--- src/rtl/fadd_rr_scheduler.sv ---
// Round-robin front end that shares one fixed-latency FP16 adder between N_REQ requesters.
// A tag pipeline matched to the adder latency routes each result back to its issuer.
module fadd_rr_scheduler #(
  parameter int N_REQ   = 4,
  parameter int ADD_LAT = 6,
  parameter int MAX_OUT = 4
) (
  input  logic                 aclk,
  input  logic                 aresetn,
  input  logic                 cfg_en,
  input  logic [N_REQ-1:0]     req_valid,
  output logic [N_REQ-1:0]     req_ready,
  input  logic [16*N_REQ-1:0]  req_a,
  input  logic [16*N_REQ-1:0]  req_b,
  output logic [N_REQ-1:0]     rsp_valid,
  output logic [15:0]          rsp_data,
  output logic                 rsp_exc,
  output logic                 busy,
  output logic [15:0]          fadd_a_tdata,
  output logic [15:0]          fadd_b_tdata,
  output logic                 fadd_a_tvalid,
  output logic                 fadd_b_tvalid,
  input  logic [15:0]          fadd_result_tdata,
  input  logic                 fadd_result_tvalid
);

  localparam int IDW = $clog2(N_REQ);
  localparam int CW  = $clog2(MAX_OUT + 1);

  logic [IDW-1:0]   ptr_reg;
  logic [CW-1:0]    cnt_reg [N_REQ];
  logic [ADD_LAT:0] tag_v_reg;
  logic [IDW-1:0]   tag_id_reg [ADD_LAT+1];
  logic [N_REQ-1:0] rsp_valid_reg;
  logic [15:0]      rsp_data_reg;
  logic             rsp_exc_reg;
  logic [15:0]      fadd_a_reg;
  logic [15:0]      fadd_b_reg;
  logic             fadd_v_reg;
  logic             busy_reg;

  logic [N_REQ-1:0] eligible;
  logic [N_REQ-1:0] grant;
  logic [N_REQ-1:0] retire;
  logic [N_REQ-1:0] cnt_nz;
  logic [IDW-1:0]   cand_id [N_REQ];
  logic [IDW-1:0]   grant_id;
  logic             found;

  // cand_id[k] is the k-th requester in priority order, starting just after the last winner.
  genvar gi;
  generate
    for (gi = 0; gi < N_REQ; gi++) begin : g_req
      logic [IDW:0] sum;
      assign sum          = {1'b0, ptr_reg} + (IDW+1)'(gi + 1);
      assign cand_id[gi]  = (sum >= (IDW+1)'(N_REQ)) ? IDW'(sum - (IDW+1)'(N_REQ)) : sum[IDW-1:0];
      assign eligible[gi] = aresetn & cfg_en & req_valid[gi] & (cnt_reg[gi] != CW'(MAX_OUT));
      assign retire[gi]   = tag_v_reg[ADD_LAT] & (tag_id_reg[ADD_LAT] == IDW'(gi));
      assign cnt_nz[gi]   = (cnt_reg[gi] != '0);
    end
  endgenerate

  always_comb begin
    found    = 1'b0;
    grant_id = '0;
    for (int k = 0; k < N_REQ; k++) begin
      if (!found && eligible[cand_id[k]]) begin
        found    = 1'b1;
        grant_id = cand_id[k];
      end
    end
    grant = '0;
    if (found) grant[grant_id] = 1'b1;
  end

  always_ff @(posedge aclk or negedge aresetn) begin
    if (!aresetn) begin
      ptr_reg       <= IDW'(N_REQ - 1);
      tag_v_reg     <= '0;
      rsp_valid_reg <= '0;
      rsp_data_reg  <= '0;
      rsp_exc_reg   <= 1'b0;
      fadd_a_reg    <= '0;
      fadd_b_reg    <= '0;
      fadd_v_reg    <= 1'b0;
      busy_reg      <= 1'b0;
      for (int i = 0; i < N_REQ; i++) cnt_reg[i] <= '0;
      for (int s = 0; s <= ADD_LAT; s++) tag_id_reg[s] <= '0;
    end else begin
      if (found) begin
        ptr_reg    <= grant_id;
        fadd_a_reg <= req_a[16*grant_id +: 16];
        fadd_b_reg <= req_b[16*grant_id +: 16];
        fadd_v_reg <= 1'b1;
      end else begin
        fadd_a_reg <= '0;
        fadd_b_reg <= '0;
        fadd_v_reg <= 1'b0;
      end

      tag_v_reg     <= {tag_v_reg[ADD_LAT-1:0], found};
      tag_id_reg[0] <= grant_id;
      for (int s = 1; s <= ADD_LAT; s++) tag_id_reg[s] <= tag_id_reg[s-1];

      // The adder's own valid is only an exception flag here; timing comes from the tags.
      rsp_valid_reg <= retire;
      if (tag_v_reg[ADD_LAT]) begin
        rsp_data_reg <= fadd_result_tdata;
        rsp_exc_reg  <= ~fadd_result_tvalid;
      end

      for (int i = 0; i < N_REQ; i++) begin
        assert (!(grant[i] && !retire[i] && (cnt_reg[i] == CW'(MAX_OUT))));
        assert (!(retire[i] && !grant[i] && (cnt_reg[i] == '0)));
        if (grant[i] && !retire[i]) cnt_reg[i] <= cnt_reg[i] + CW'(1);
        else if (retire[i] && !grant[i]) cnt_reg[i] <= cnt_reg[i] - CW'(1);
      end

      busy_reg <= (|tag_v_reg) | (|cnt_nz);
    end
  end

  assign req_ready     = grant;
  assign rsp_valid     = rsp_valid_reg;
  assign rsp_data      = rsp_data_reg;
  assign rsp_exc       = rsp_exc_reg;
  assign busy          = busy_reg;
  assign fadd_a_tdata  = fadd_a_reg;
  assign fadd_b_tdata  = fadd_b_reg;
  assign fadd_a_tvalid = fadd_v_reg;
  assign fadd_b_tvalid = fadd_v_reg;

endmodule
--- config.mk ---
export PLATFORM = ihp-sg13g2
export DESIGN_NAME = fadd_rr_scheduler
export DESIGN_NICKNAME = d
export VERILOG_FILES = /design/src/rtl/fadd_rr_scheduler.sv
export SDC_FILE = /design/constraint.sdc
export NUM_CORES = 1
export LEC_CHECK = 0
export BUFFER_PORTS_ARGS = -buffer_cell sg13g2_buf_2
export CORE_MARGIN = 22
export CORE_UTILIZATION = 30
export DETAILED_ROUTE_END_ITERATION = 10
export GPL_TIMING_DRIVEN = 0
export RECOVER_POWER = 25
export SYNTH_ARGS = -nofsm -noshare
export SYNTH_HDL_FRONTEND = slang
export SYNTH_SLANG_ARGS = --single-unit
--- constraint.sdc ---
create_clock -name aclk -period 1.2 [get_ports aclk]
set_clock_uncertainty 0.1 [all_clocks]
set_input_delay 0.06 -clock aclk [delete_from_list [all_inputs] [get_ports aclk]]
set_output_delay 0.06 -clock aclk [all_outputs]
set_load 0.02 [all_outputs]
### Word level (Yosys, flattened, before mapping)

Cells that the tools add are included.

| storage, ports and cells | value |
|---|---|
| bits in registers | 90 |
| output and inout port bits | 60 |
| input port bits | 152 |

| operators by class | value |
|---|---|
| multiplexer cells | 34 |
| shifts and indexed selects | 2 |
| $add $sub $neg | 16 |
| reductions and logical operators | 34 |
| order comparisons | 10 |
| bitwise logic cells | 15 |
| equal/unequal tests | 7 |

Operator list:

| operator | count |
|---|---|
| 64-bit by 7-bit variable part select with 16-bit output | 2 |
| 16-bit 2-to-1 mux | 2 |
| 3-bit 2-to-1 mux | 8 |
| 2-bit 2-to-1 mux | 8 |
| 2-bit by 3-bit < comparator with 1-bit output, second input constant | 5 |
| 1-bit AND | 13 |
| 3-bit by 1-bit adder with 3-bit output, second input constant | 4 |
| 3-bit greater-or-equal comparator, second input constant | 4 |
| 1-bit logical AND | 12 |
| 3-bit != test, second input constant | 4 |
| 3-bit nonzero test | 4 |
| 3-bit by 1-bit subtractor with 3-bit output, second input constant | 4 |
| 1-bit zero test | 11 |
| 1-bit 2-to-1 mux | 10 |
| 1-bit binary-select mux with 2-bit select | 4 |
| 2-bit nonzero test | 4 |
| 2-bit by 1-bit subtractor with 2-bit output, second input constant | 4 |
| 7-bit OR reduction | 1 |
| 2-bit by 2-bit adder with 3-bit output, second input constant | 2 |
| 2-bit == test, second input constant | 2 |
| 4-bit 2-to-1 mux | 1 |
| 4-bit OR reduction | 1 |
| 2-bit by 1-bit adder with 3-bit output, second input constant | 1 |
| 2-bit by 3-bit adder with 3-bit output, second input constant | 1 |
| other kinds (6) | 6 |

### Longest topological paths before layout

Gate-level depths: netlist (run 1).

| depth | value |
|---|---|
| depth in word-level cells | 24 |
| mapped depth | 9 |

### Worst setup path before layout (run 1)

Ideal clock, no wire load.

| timing | value |
|---|---|
| path kind | reg2reg |
| start | register cnt_reg[3] (netlist name) |
| end | register cnt_reg[9] (netlist name) |
| setup slack | -0.090 ns |
| arrival | 1.064 ns |
| library setup time | 0.126 ns |
| cell stages (with the launch flop) | 8 |
| path through | dfrbpq_1 -> nor2_2 -> a21o_2 -> nand2_1 -> a221oi_1 -> buf_4 -> buf_4 -> xnor2_1 |

| between the ends | value |
|---|---|
| cells in the longest elaborated chain, start to end | 22 |
| elaborated cells on any way between the ends | 35 |
| classes of those cells | 2 x order compare; 1 x eq/ne; 20 x mux; 1 x bitwise; 11 x reduce/logical |

RTL lines:

| item | line | RTL |
|---|---|---|
| start: declaration | 31 | `logic [CW-1:0] cnt_reg [N_REQ];` |
| start signal: indexed assignment | 115 | `if (grant[i] && !retire[i]) cnt_reg[i] <= cnt_reg[i] + CW'(1);` |
| start signal: indexed assignment | 116 | `else if (retire[i] && !grant[i]) cnt_reg[i] <= cnt_reg[i] - CW'(1);` |
| 3-bit != test * | 57 | `assign eligible[gi] = aresetn & cfg_en & req_valid[gi] & (cnt_reg[gi] != CW'(MAX_OUT));` |
| 1-bit AND * | 57 |  |
| 1-bit binary-select mux with 2-bit select | 67 | `if (!found && eligible[cand_id[k]]) begin` |
| 1-bit 2-to-1 mux (not written as such) | 67 |  |
| 1-bit 2-to-1 mux | 67 |  |
| 1-bit zero test | 67 |  |
| 1-bit logical AND | 67 |  |
| 1-bit 2-to-1 mux | 67 |  |
| [... 7 more ...] | - |  |
| 1-bit logical AND (not written as such) | 73 | `if (found) grant[grant_id] = 1'b1;` |
| 1-bit 2-to-1 mux (not written as such) | 73 |  |
| 1-bit demux with 2-bit select | 73 |  |
| 4-bit 2-to-1 mux * | 73 |  |
| net req_ready[0] | 12 | `output logic [N_REQ-1:0] req_ready,` |
| 1-bit zero test | 116 |  |
| 1-bit logical AND | 116 |  |
| 2-bit nonzero test (no source line) | - |  |

The timed path passes the listed nets; every way through them passes the cells marked *. The select of a mux whose other input is x is not followed.
A chain may end at the register's enable or synchronous reset.

### Worst setup path in the final report (run 1)

| timing | value |
|---|---|
| start | register ptr_reg[0] |
| end | register fadd_b_reg[0], in the netlist fadd_b_tdata[0] |

| between the ends | value |
|---|---|
| cells in the longest elaborated chain, start to end | 17 |
| elaborated cells on any way between the ends | 40 |
| classes of those cells | 8 x add/sub; 4 x order compare; 1 x shift; 21 x mux; 6 x reduce/logical |

RTL lines:

| item | line | RTL |
|---|---|---|
| start: declaration | 30 | `logic [IDW-1:0] ptr_reg;` |
| start signal: assignment | 78 | `ptr_reg <= IDW'(N_REQ - 1);` |
| start signal: assignment | 91 | `ptr_reg <= grant_id;` |
| 2-bit by 1-bit adder with 3-bit output | 55 | `assign sum = {1'b0, ptr_reg} + (IDW+1)'(gi + 1);` |
| 3-bit greater-or-equal comparator / 2-bit by 1-bit subtractor with 2-bit output (equally long branches) | 56 | `assign cand_id[gi] = (sum >= (IDW+1)'(N_REQ)) ? IDW'(sum - (IDW+1)'(N_REQ)) : sum[IDW-1:0];` |
| 2-bit 2-to-1 mux | 56 |  |
| 1-bit binary-select mux with 2-bit select | 67 |  |
| 1-bit 2-to-1 mux (not written as such) | 67 |  |
| 1-bit 2-to-1 mux | 67 |  |
| 1-bit zero test | 67 |  |
| 1-bit logical AND | 67 |  |
| 1-bit 2-to-1 mux | 67 |  |
| 1-bit zero test | 67 |  |
| 1-bit logical AND | 67 |  |
| 1-bit 2-to-1 mux | 67 |  |
| 1-bit zero test | 67 |  |
| 1-bit logical AND | 67 |  |
| 2-bit 2-to-1 mux | 67 |  |
| 64-bit by 7-bit variable part select with 16-bit output | 93 | `fadd_b_reg <= req_b[16*grant_id +: 16];` |
| 16-bit 2-to-1 mux * | 90 | `if (found) begin` |
| end signal: assignment | 93 |  |
| end: declaration | 38 | `logic [15:0] fadd_b_reg;` |

Every way passes the cells marked *; elsewhere a longest branch is shown, timed or not. The select of a mux whose other input is x is not followed.

==> impl_metrics.tcl, run 1 <==
set metrics [dict create \
    status "finished, violations left" \
    violations "max-fanout violations, negative setup slack" \
    max-clock-path-buffers 2 \
    netlist_area_um2 7080 \
    wl_metal3_mm 10.9 \
    drc 0 \
    p_leak_nw 748 \
    hp-class "in2async" \
    synthCells 342 \
    worst_slack_ns -0.455 \
    fp.dieW_um 198 \
    syn2layout_area_growth_pct 101 \
    well_tap_count 0 \
    r2r_end "fadd_b_tdata[0]$_DFF_PN0_" \
    synth_cell_type_count 30 \
    clk_pin_slew_ns 0.03 \
    worst_pin_slew_ns 0.250 \
    drv_fanout 1 \
    antenna_found_initial 0 \
    vias 4969 \
    yosysSeqAreaShare_pct 61.6 \
    path_max_fanout 7 \
    gp_congestion 0.635 \
    max_clock_freq_mhz 604 \
    drtAntennaViolNets 0 \
    max_slew_margin_pct 90.0 \
    grt_max_degree 17 \
    final_nets 968 \
    grt_pass1_vias 4901 \
    port_buffers 211 \
    regArea_um2 4380 \
    ys_ff_latch 89 \
    drive_gt1_share_pct 38.3 \
    drt_iter0_markers 438 \
    dieHeight_um 198 \
    drv_slew 0 \
    place_area_um2 9350 \
    htree_num_levels 4 \
    critical_path_class "reg2reg" \
    finalPower_mw 11.8 \
    arrival_ns 1.71 \
    overflow 0 \
    fillers 1062 \
    dr.pass1.iters 5 \
    cpMaxStageDelayCell "dfrbpq_2" \
    cts_sinks 89 \
    wl_per_cell_um 33.9 \
    maxUsedRoutingLayer "Metal5" \
    cts-root-buf "buf_8" \
    maxCapViolCount 0 \
    power_density_nw_per_um2 829 \
    dp.cells 590 \
    wl_metal2_mm 14.4 \
    post-route-period-util_pct 138 \
    dp_hpwl_mm 16.4 \
    r2r_start "ptr_reg[0]$_DFFE_PN1P_" \
    cp-start-kind "register" \
    synthesis.nets 494 \
    wl_metal4_mm 2.79 \
    r2r_setup_slack_ns -0.45 \
    ys_warn_count 1 \
    syn_area_per_cell_um2 20.7 \
    grt_util_all_layers_pct 9.23 \
    initial_core_util_pct 30.6 \
    hold_ws_ns 0.0688 \
    n_antenna_cell 0 \
    vdd_ir_drop_max_uv 12400 \
    avgViaCountPerCell 6.00 \
    coreArea_um2 23200 \
    io_pins 212 \
    setup_viol 49 \
    rsz0062_at_grt "yes" \
    layout_min_cycle_time_ns 1.65 \
    multi_input_area_um2 2450 \
    cts-buffers-inserted 17 \
    die_area_um2 39000 \
    cpPeakStageDelay_ns 0.20 \
    grt_pass1_wl_mm 39.3 \
    hold_violations 0 \
    tns_ns -15.74 \
    rows 40 \
    worstSkewPairLatency_ns 0.29 \
    final_area_um2 14200 \
    layoutNonFillerInstCount 828 \
    worst_setup_path_end_kind "register" \
    cts_tree "done" \
    path_cells "buf_8 > nand4_1 > a21o_1 > a22oi_1 > o21ai_1 > buf_4 > buf_16 > buf_16 > buf_16 > buf_8 > a22oi_1 > nand2_1" \
    crit_path_frequent_cell "buf_16" \
    required_ns 1.26 \
    routed_wirelength_mm 28.1 \
    r2r_cells 12 \
]
==> report_power, final <==
group | internal (mW) | switching (mW)
Sequential | 5.22 | 0.304
Combinational | 1.78 | 1.47
Clock | 2.08 | 0.943
Total | 9.08 | 2.72
==> cell families (layout without fill, tap and decap cells) <==
family                 after synthesis  after routing  synth area share, %
AO/OA/AOI/OAI                       95             95                 15.0
AND/OR/NAND/NOR                     95             95                 11.5
multiplexers                        22             22                 5.64
XOR/XNOR                            10             10                 2.05
flip-flops                          89             89                 61.6
buffers and inverters               31            517                 4.16
==> metal layers <==
metal | up-vias | global-route usage (%)
Metal2 | 2309 | 24.2
Metal4 | 8 | 1.43
Metal3 | 346 | 12.8
Metal1 | 2306 | -
Metal5 | - | 0
==> how the worst max path moves through the flow <==
stage / startpoint / to / slack [ns] / cells after the start
after global routing: ptr_reg[0]$_DFFE_PN1P_ / fadd_b_tdata[0]$_DFF_PN0_ / -0.52 / 12
after detailed placement: aresetn / fadd_a_tdata[14]$_DFF_PN0_ / -1.14 / 14
final: ptr_reg[0]$_DFFE_PN1P_ / fadd_b_tdata[0]$_DFF_PN0_ / -0.45 / 12
after CTS: ptr_reg[0]$_DFFE_PN1P_ / req_ready[3] / -0.36 / 10
after floorplan: cnt_reg[7]$_DFFE_PN0P_ / cnt_reg[9]$_DFFE_PN0P_ / -0.04 / 7
after global placement: aresetn / fadd_a_tdata[6]$_DFF_PN0_ / -1.32 / 9
==> cell usage after synthesis, drive strengths merged <==
cell    number  share of area, %
nor4         2              0.31
nand2b       2              0.26
inv         10              0.77
nand4        5              0.77
mux2        22               5.6
nor3         4              0.51
o21ai        5              0.64
a21o         7               1.3
a221oi      10               2.1
and4         1              0.21
a22oi       67                10
buf         21               3.4
or2          2              0.26
nand3        9               1.2
and2         5              0.64
nor2        13               1.5
nand3b       3              0.54
nand2       45               4.7
or3          2              0.36
dfrbpq      89                62
nor2b        2              0.26
xor2         3              0.62
a21oi        6              0.77
xnor2        7               1.4
==> area by class of cell <==
class	instances	area share (%)
Buffer	20	3.49
Clock buffer	24	5.62
Clock inverter	7	0.268
Inverter	10	0.459
Multi-Input combinational cell	222	17.2
Sequential cell	89	30.8
Timing Repair Buffer	456	42.1
==> stage by stage <==
stage                     util (%)  setup WS [ns]
after floorplan                  -        -0.0388
final                         61.5         -0.455
after detailed placement      40.4          -1.14
after global placement        39.2          -1.32
after CTS                     59.2         -0.363
after global routing          61.5         -0.522
==> layout by cell type, fill, tap and decap left out, types with 3 or more instances in the layout <==
master and count:
and2_1 5, dfrbpq_1 78, nor2_2 4, nand2_1 42
nand2_2 3, nand3_1 9, a21o_1 5, a221oi_1 10
a22oi_1 67, buf_4 10, nand4_1 5, buf_16 39
xnor2_1 7, inv_1 15, nand3b_1 3, nor3_1 4
xor2_1 3, a21oi_2 4, buf_2 219, dlygate4sd3_1 147
buf_8 23, buf_1 62, dfrbpq_2 11, nor2_1 9
o21ai_1 5, mux2_1 22
==> critical path: cells and delay by family (launching register included) <==
family,cells,cell delay [ns]
compound gates,4,0.51
buf+inv,6,0.48
flops,1,0.20
simple gates,2,0.23
==> what timing repair did <==
action / in CTS / in global routing
setup buffers: 52 / 13
pin swaps: 58 / 31
resized for setup: 108 / 33
endpoints found under the hold margin: 49 / 12
endpoints found under the setup margin: 51 / 50
hold buffers: 135 / 12
(Power assumes the default switching activity.)
==> run 2: changes to the inputs <==
CORE_MARGIN = 20   (was 22)
==> run 2 against run 1 <==
The run still ends with max-fanout violations, negative setup slack unresolved. Count of clock-buffer cells in the layout rose by 1. Combinational power increased by 8.6%. Clock power increased by 1%. Routed wire length rose by 12%. Sequential cell count unchanged. Hold slack gained 0.0046 ns. Critical path type is now in2reg. Largest cell class unchanged. Largest power group unchanged.
==> impl_metrics.tcl, run 2 (synthesized netlist as in run 1, its figures left out) <==
set metrics [dict create \
    status "finished, violations left" \
    violations "max-fanout violations, negative setup slack" \
    gp_congestion 0.658 \
    path_max_fanout 8 \
    max_slew_margin_pct 88.2 \
    tns_ns -21.15 \
    p_leak_nw 706 \
    post-route-period-util_pct 143 \
    overflow 0 \
    clk_pin_slew_ns 0.03 \
    dieHeight_um 194 \
    r2r_start "ptr_reg[0]$_DFFE_PN1P_" \
    grt_max_degree 17 \
    startpoint "aresetn" \
    routed_wirelength_mm 31.4 \
    coreArea_um2 22600 \
    port_buffers 211 \
    setup_viol 52 \
    drtAntennaViolNets 0 \
    n_antenna_cell 0 \
    dr.pass1.iters 4 \
    hold_violations 0 \
    antenna_found_initial 0 \
    grt_pass1_wl_mm 41.9 \
    cts-root-buf "buf_8" \
    drc 0 \
    worst_setup_path_end_kind "register" \
    drt_iter0_markers 448 \
    layout_common_cells "224 x buf_2, 149 x dlygate4sd3_1, 77 x dfrbpq_1" \
    drv_fanout 1 \
    hp-class "in2async" \
    r2r_end "fadd_a_tdata[7]$_DFF_PN0_" \
    critical_path_class "in2reg" \
    fp.dieW_um 194 \
    power_density_nw_per_um2 829 \
    wl_per_cell_um 37.1 \
    required_ns 1.27 \
    drv_slew 0 \
    cts_tree "done" \
    r2r_cells 12 \
    io_pins 212 \
    max_clock_freq_mhz 582 \
    fillers 938 \
    dp.cells 589 \
    layout_min_cycle_time_ns 1.72 \
    arrival_ns 1.79 \
    maxCapViolCount 0 \
    grt_util_all_layers_pct 10.4 \
    drive_gt1_share_pct 39.1 \
    dp_hpwl_mm 17.1 \
    rsz0062_at_grt "yes" \
    max-clock-path-buffers 2 \
    initial_core_util_pct 31.3 \
    rows 39 \
    r2r_setup_slack_ns -0.51 \
    htree_num_levels 4 \
    die_area_um2 37500 \
    final_nets 985 \
    layout_commonest_cell "buf_2" \
    well_tap_count 0 \
    avgViaCountPerCell 6.34 \
    worstSkewPairLatency_ns 0.29 \
    worst_slack_ns -0.520 \
    cp-start-kind "input pin" \
    vias 5366 \
    grt_pass1_vias 5066 \
    worst_pin_slew_ns 0.296 \
    syn2layout_area_growth_pct 107 \
    cts-buffers-inserted 17 \
    finalPower_mw 12.1 \
    layoutNonFillerInstCount 846 \
    vdd_ir_drop_max_uv 11700 \
    cts_sinks 89 \
]
run 2: changes by cell type in the layout (fill, tap and decap cells not counted), sizes merged:
cell / delta
buf: +16
dlygate4sd3: +2
run 2: worst max-delay path by stage:
stage / slack, ns / endpoint
2_1_floorplan: -0.04 / cnt_reg[9]$_DFFE_PN0P_
4_1_cts: -0.37 / req_ready[3]
3_3_place_gp: -1.25 / cnt_reg[10]$_DFFE_PN0P_
3_5_place_dp: -1.44 / fadd_b_tdata[0]$_DFF_PN0_
6_report: -0.52 / fadd_b_tdata[2]$_DFF_PN0_
5_1_grt: -0.57 / req_ready[2]
run 2: metrics by stage:
stage               instance area (um^2)  hold WS [ns]  util [%]  setup WS [ns]
detailed placement                  9340        0.0842      41.4          -1.44
finish                             14600        0.0734      64.9         -0.520
global placement                    9080        0.0845      40.2          -1.25
global route                       14600        0.0803      64.9         -0.574
floorplan                           7170        0.0570         -        -0.0388
CTS                                14200        -0.121      62.8         -0.368
run 2: where the power goes:
| group | internal (mW) | switching, mW |
|---|---|---|
| combinational | 1.93 | 1.61 |
| clock | 2.09 | 0.977 |
| sequential | 5.22 | 0.315 |
| total | 9.24 | 2.91 |
run 2: what timing repair did:
item                                   in CTS  in global routing
endpoints found under the hold margin      66                 12
resized for setup                         149                 43
setup buffers                              81                 22
hold buffers                              137                 12
pin swaps                                  71                 40
setup endpoints to repair                  61                 59
run 2: area by class of cell:
cell class	count	area (um^2)	area share, %
Sequential cell	89	4380	29.9
Clock inverter	7	38.1	0.260
Clock buffer	25	807	5.51
Multi-Input combinational cell	222	2460	16.8
Buffer	20	506	3.46
Timing Repair Buffer	473	6390	43.6
Inverter	10	61.7	0.421
run 2: worst max-delay path, cell delays in order:
cell     delay (ns)
buf_8          0.06
buf_8          0.07
buf_1          0.23
nand3_1        0.21
a21o_2         0.23
a22oi_1        0.14
o21ai_1        0.11
buf_2          0.11
buf_8          0.09
buf_16         0.08
buf_16         0.07
buf_4          0.07
buf_8          0.08
a22oi_1        0.10
nand2_1        0.08
run 2: per-layer routing:
metal / track usage, % / routed length [um]
Metal5: 0 / 12
Metal4: 2.40 / 3930
Metal3: 13.4 / 11300
Metal2: 27.8 / 16200
==> run 3: changes to the inputs <==
CORE_MARGIN = 17   (was 20)
==> run 3 against run 2 <==
The flow still finishes with violations (max-fanout violations, negative setup slack). First-iteration DRC count down 30%. Highest routed layer unchanged. Count of clock-buffer cells in the layout shrank 1. Die area fell by 6.1%. Routed wire length fell by 13%. Sequential share of layout area is 1.1 points higher. Worst setup slack gained 0.10 ns.
==> impl_metrics.tcl, run 3 (synthesized netlist as in run 1, its figures left out) <==
set metrics [dict create \
    cts_sinks 89 \
    required_ns 1.28 \
    power_frac_seq_pct 46.9 \
    final_nets 973 \
    violations "max-fanout violations, negative setup slack" \
    fp.dieW_um 188 \
    clk_pin_slew_ns 0.03 \
    post-route-period-util_pct 135 \
    rows 40 \
    setup_viol 50 \
    vdd_ir_drop_max_uv 12500 \
    layout_common_cells "226 x buf_2, 146 x dlygate4sd3_1, 76 x dfrbpq_1" \
    grt_pass1_wl_mm 37.9 \
    dr.pass1.iters 4 \
    grt_max_degree 17 \
    cp-start-kind "register" \
    p_sw_share_pct 22.9 \
    drv_slew 0 \
    drtAntennaViolNets 0 \
    final_area_um2 14100 \
    hold_violations 0 \
    drive_gt1_share_pct 38.7 \
    rsz0062_at_grt "yes" \
    well_tap_count 0 \
    syn2layout_area_growth_pct 99.5 \
    max_slew_margin_pct 89.5 \
    worst_setup_path_end_kind "register" \
    vias 4936 \
    power_density_nw_per_um2 833 \
    combPwrFrac_pct 27.4 \
    layout_min_cycle_time_ns 1.62 \
    dieHeight_um 188 \
    finalPower_mw 11.8 \
    grt_util_all_layers_pct 9.59 \
    io_pins 212 \
    p_leak_nw 756 \
    path_max_fanout 8 \
    antenna_found_initial 0 \
    critical_path_class "reg2reg" \
    arrival_ns 1.69 \
    wl_per_cell_um 32.7 \
    dp.cells 590 \
    tns_ns -14.52 \
    cts_tree "done" \
    port_buffers 211 \
    worst_pin_slew_ns 0.264 \
    maxCapViolCount 0 \
    status "finished, violations left" \
    switchingPower_mw 2.70 \
    overflow 0 \
    die_area_um2 35200 \
    drt_iter0_markers 312 \
    place_area_um2 9350 \
    grt_pass1_vias 4911 \
    clock_power_share_pct 25.7 \
    p_int_mw 9.06 \
    drv_fanout 1 \
    layoutNonFillerInstCount 833 \
    worst_slack_ns -0.416 \
    cpPeakStageDelay_ns 0.19 \
    fillers 1035 \
    path_cells "nor2_2 > a21o_2 > o21ai_1 > a221oi_1 > buf_4 > buf_16 > buf_2 > buf_8 > buf_8 > buf_8 > a22oi_1 > nand2_1" \
    drc 0 \
    avgViaCountPerCell 5.93 \
    n_antenna_cell 0 \
    coreArea_um2 23200 \
    dp_hpwl_mm 15.5 \
    worstSkewPairLatency_ns 0.29 \
    hp-class "in2reg" \
    cts-buffers-inserted 17 \
    routed_wirelength_mm 27.3 \
    max-clock-path-buffers 2 \
    gp_congestion 0.609 \
    layout_commonest_cell "buf_2" \
    crit_path_frequent_cell "buf_8" \
    cts-root-buf "buf_8" \
    initial_core_util_pct 30.6 \
    htree_num_levels 4 \
    max_clock_freq_mhz 619 \
    cpMaxStageDelayCell "dfrbpq_2" \
]
[run 3: changes by cell type in the layout (fill, tap and decap cells not counted), sizes merged]
cell / before / now
buf: 369 / 359
dlygate4sd3: 149 / 146
[run 3: area by class of cell]
cell class / count / area (um^2) / share of cell area, %
clock inverter: 7 / 38.1 / 0.270
multi-input combinational: 222 / 2450 / 17.4
inverter: 10 / 59.9 / 0.424
sequential: 89 / 4380 / 31.1
buffer: 20 / 437 / 3.10
clock buffer: 24 / 800 / 5.67
timing repair buffer: 461 / 5950 / 42.1
[run 3: what timing repair did]
action,4_1_cts,5_1_grt
resized for setup,87,52
hold endpoints to repair,50,13
setup endpoints to repair,59,56
setup buffers,42,32
hold buffers,133,13
pin swaps,35,41
[run 3: power by group through the flow]
stage | Sequential [mW] | Combinational (mW) | Clock, mW
after floorplan | 5.75 | 0.967 | 0
after detailed placement | 5.55 | 2.13 | 0
after CTS | 5.50 | 2.84 | 3.06
final | 5.51 | 3.22 | 3.03
after global routing | 5.58 | 3.43 | 3.19
after global placement | 5.54 | 2.02 | 0
[run 3: worst max-delay path: cells and delay by family, from the launching register on]
family / cells / cell delay [ns]
AND/OR/NAND/NOR: 2 / 0.13
buffers and inverters: 6 / 0.55
flip-flops: 1 / 0.19
AO/OA/AOI/OAI: 4 / 0.52
[run 3: metal layers]
layer / up-vias / global-route usage (%) / wire length [um]
Metal1: 2308 / - / -
Metal2: 2282 / 24.8 / 14100
Metal3: 344 / 13.4 / 10300
Metal4: 2 / 1.73 / 2860
Metal5: - / 0 / 3
[run 3: through the flow]
step | setup WS, ns | hold WS, ns | util [%]
3_5_place_dp | -1.08 | 0.0842 | 40.4
6_report | -0.416 | 0.0227 | 61.0
4_1_cts | -0.319 | -0.133 | 57.6
2_1_floorplan | -0.0388 | 0.0570 | -
3_3_place_gp | -1.29 | 0.0855 | 39.2
5_1_grt | -0.473 | 0.0346 | 61.0
[run 3: path summary, 6_finish.rpt]
path	start	end	slack, ns	cells after the start
worst max register to register	cnt_reg[1]$_DFFE_PN0P_	fadd_b_tdata[4]$_DFF_PN0_	-0.42	12
worst max-delay path	cnt_reg[1]$_DFFE_PN0P_	fadd_b_tdata[4]$_DFF_PN0_	-0.42	12
min in group asynchronous	aresetn	cnt_reg[2]$_DFFE_PN0P_	0.05	2
worst min-delay path	req_valid[0]	ptr_reg[0]$_DFFE_PN1P_	0.02	5
worst min register to register	tag_id_reg[5]$_DFF_PN0_	tag_id_reg[3]$_DFF_PN0_	0.09	0
max in group asynchronous	aresetn	ptr_reg[1]$_DFFE_PN1P_	0.54	3
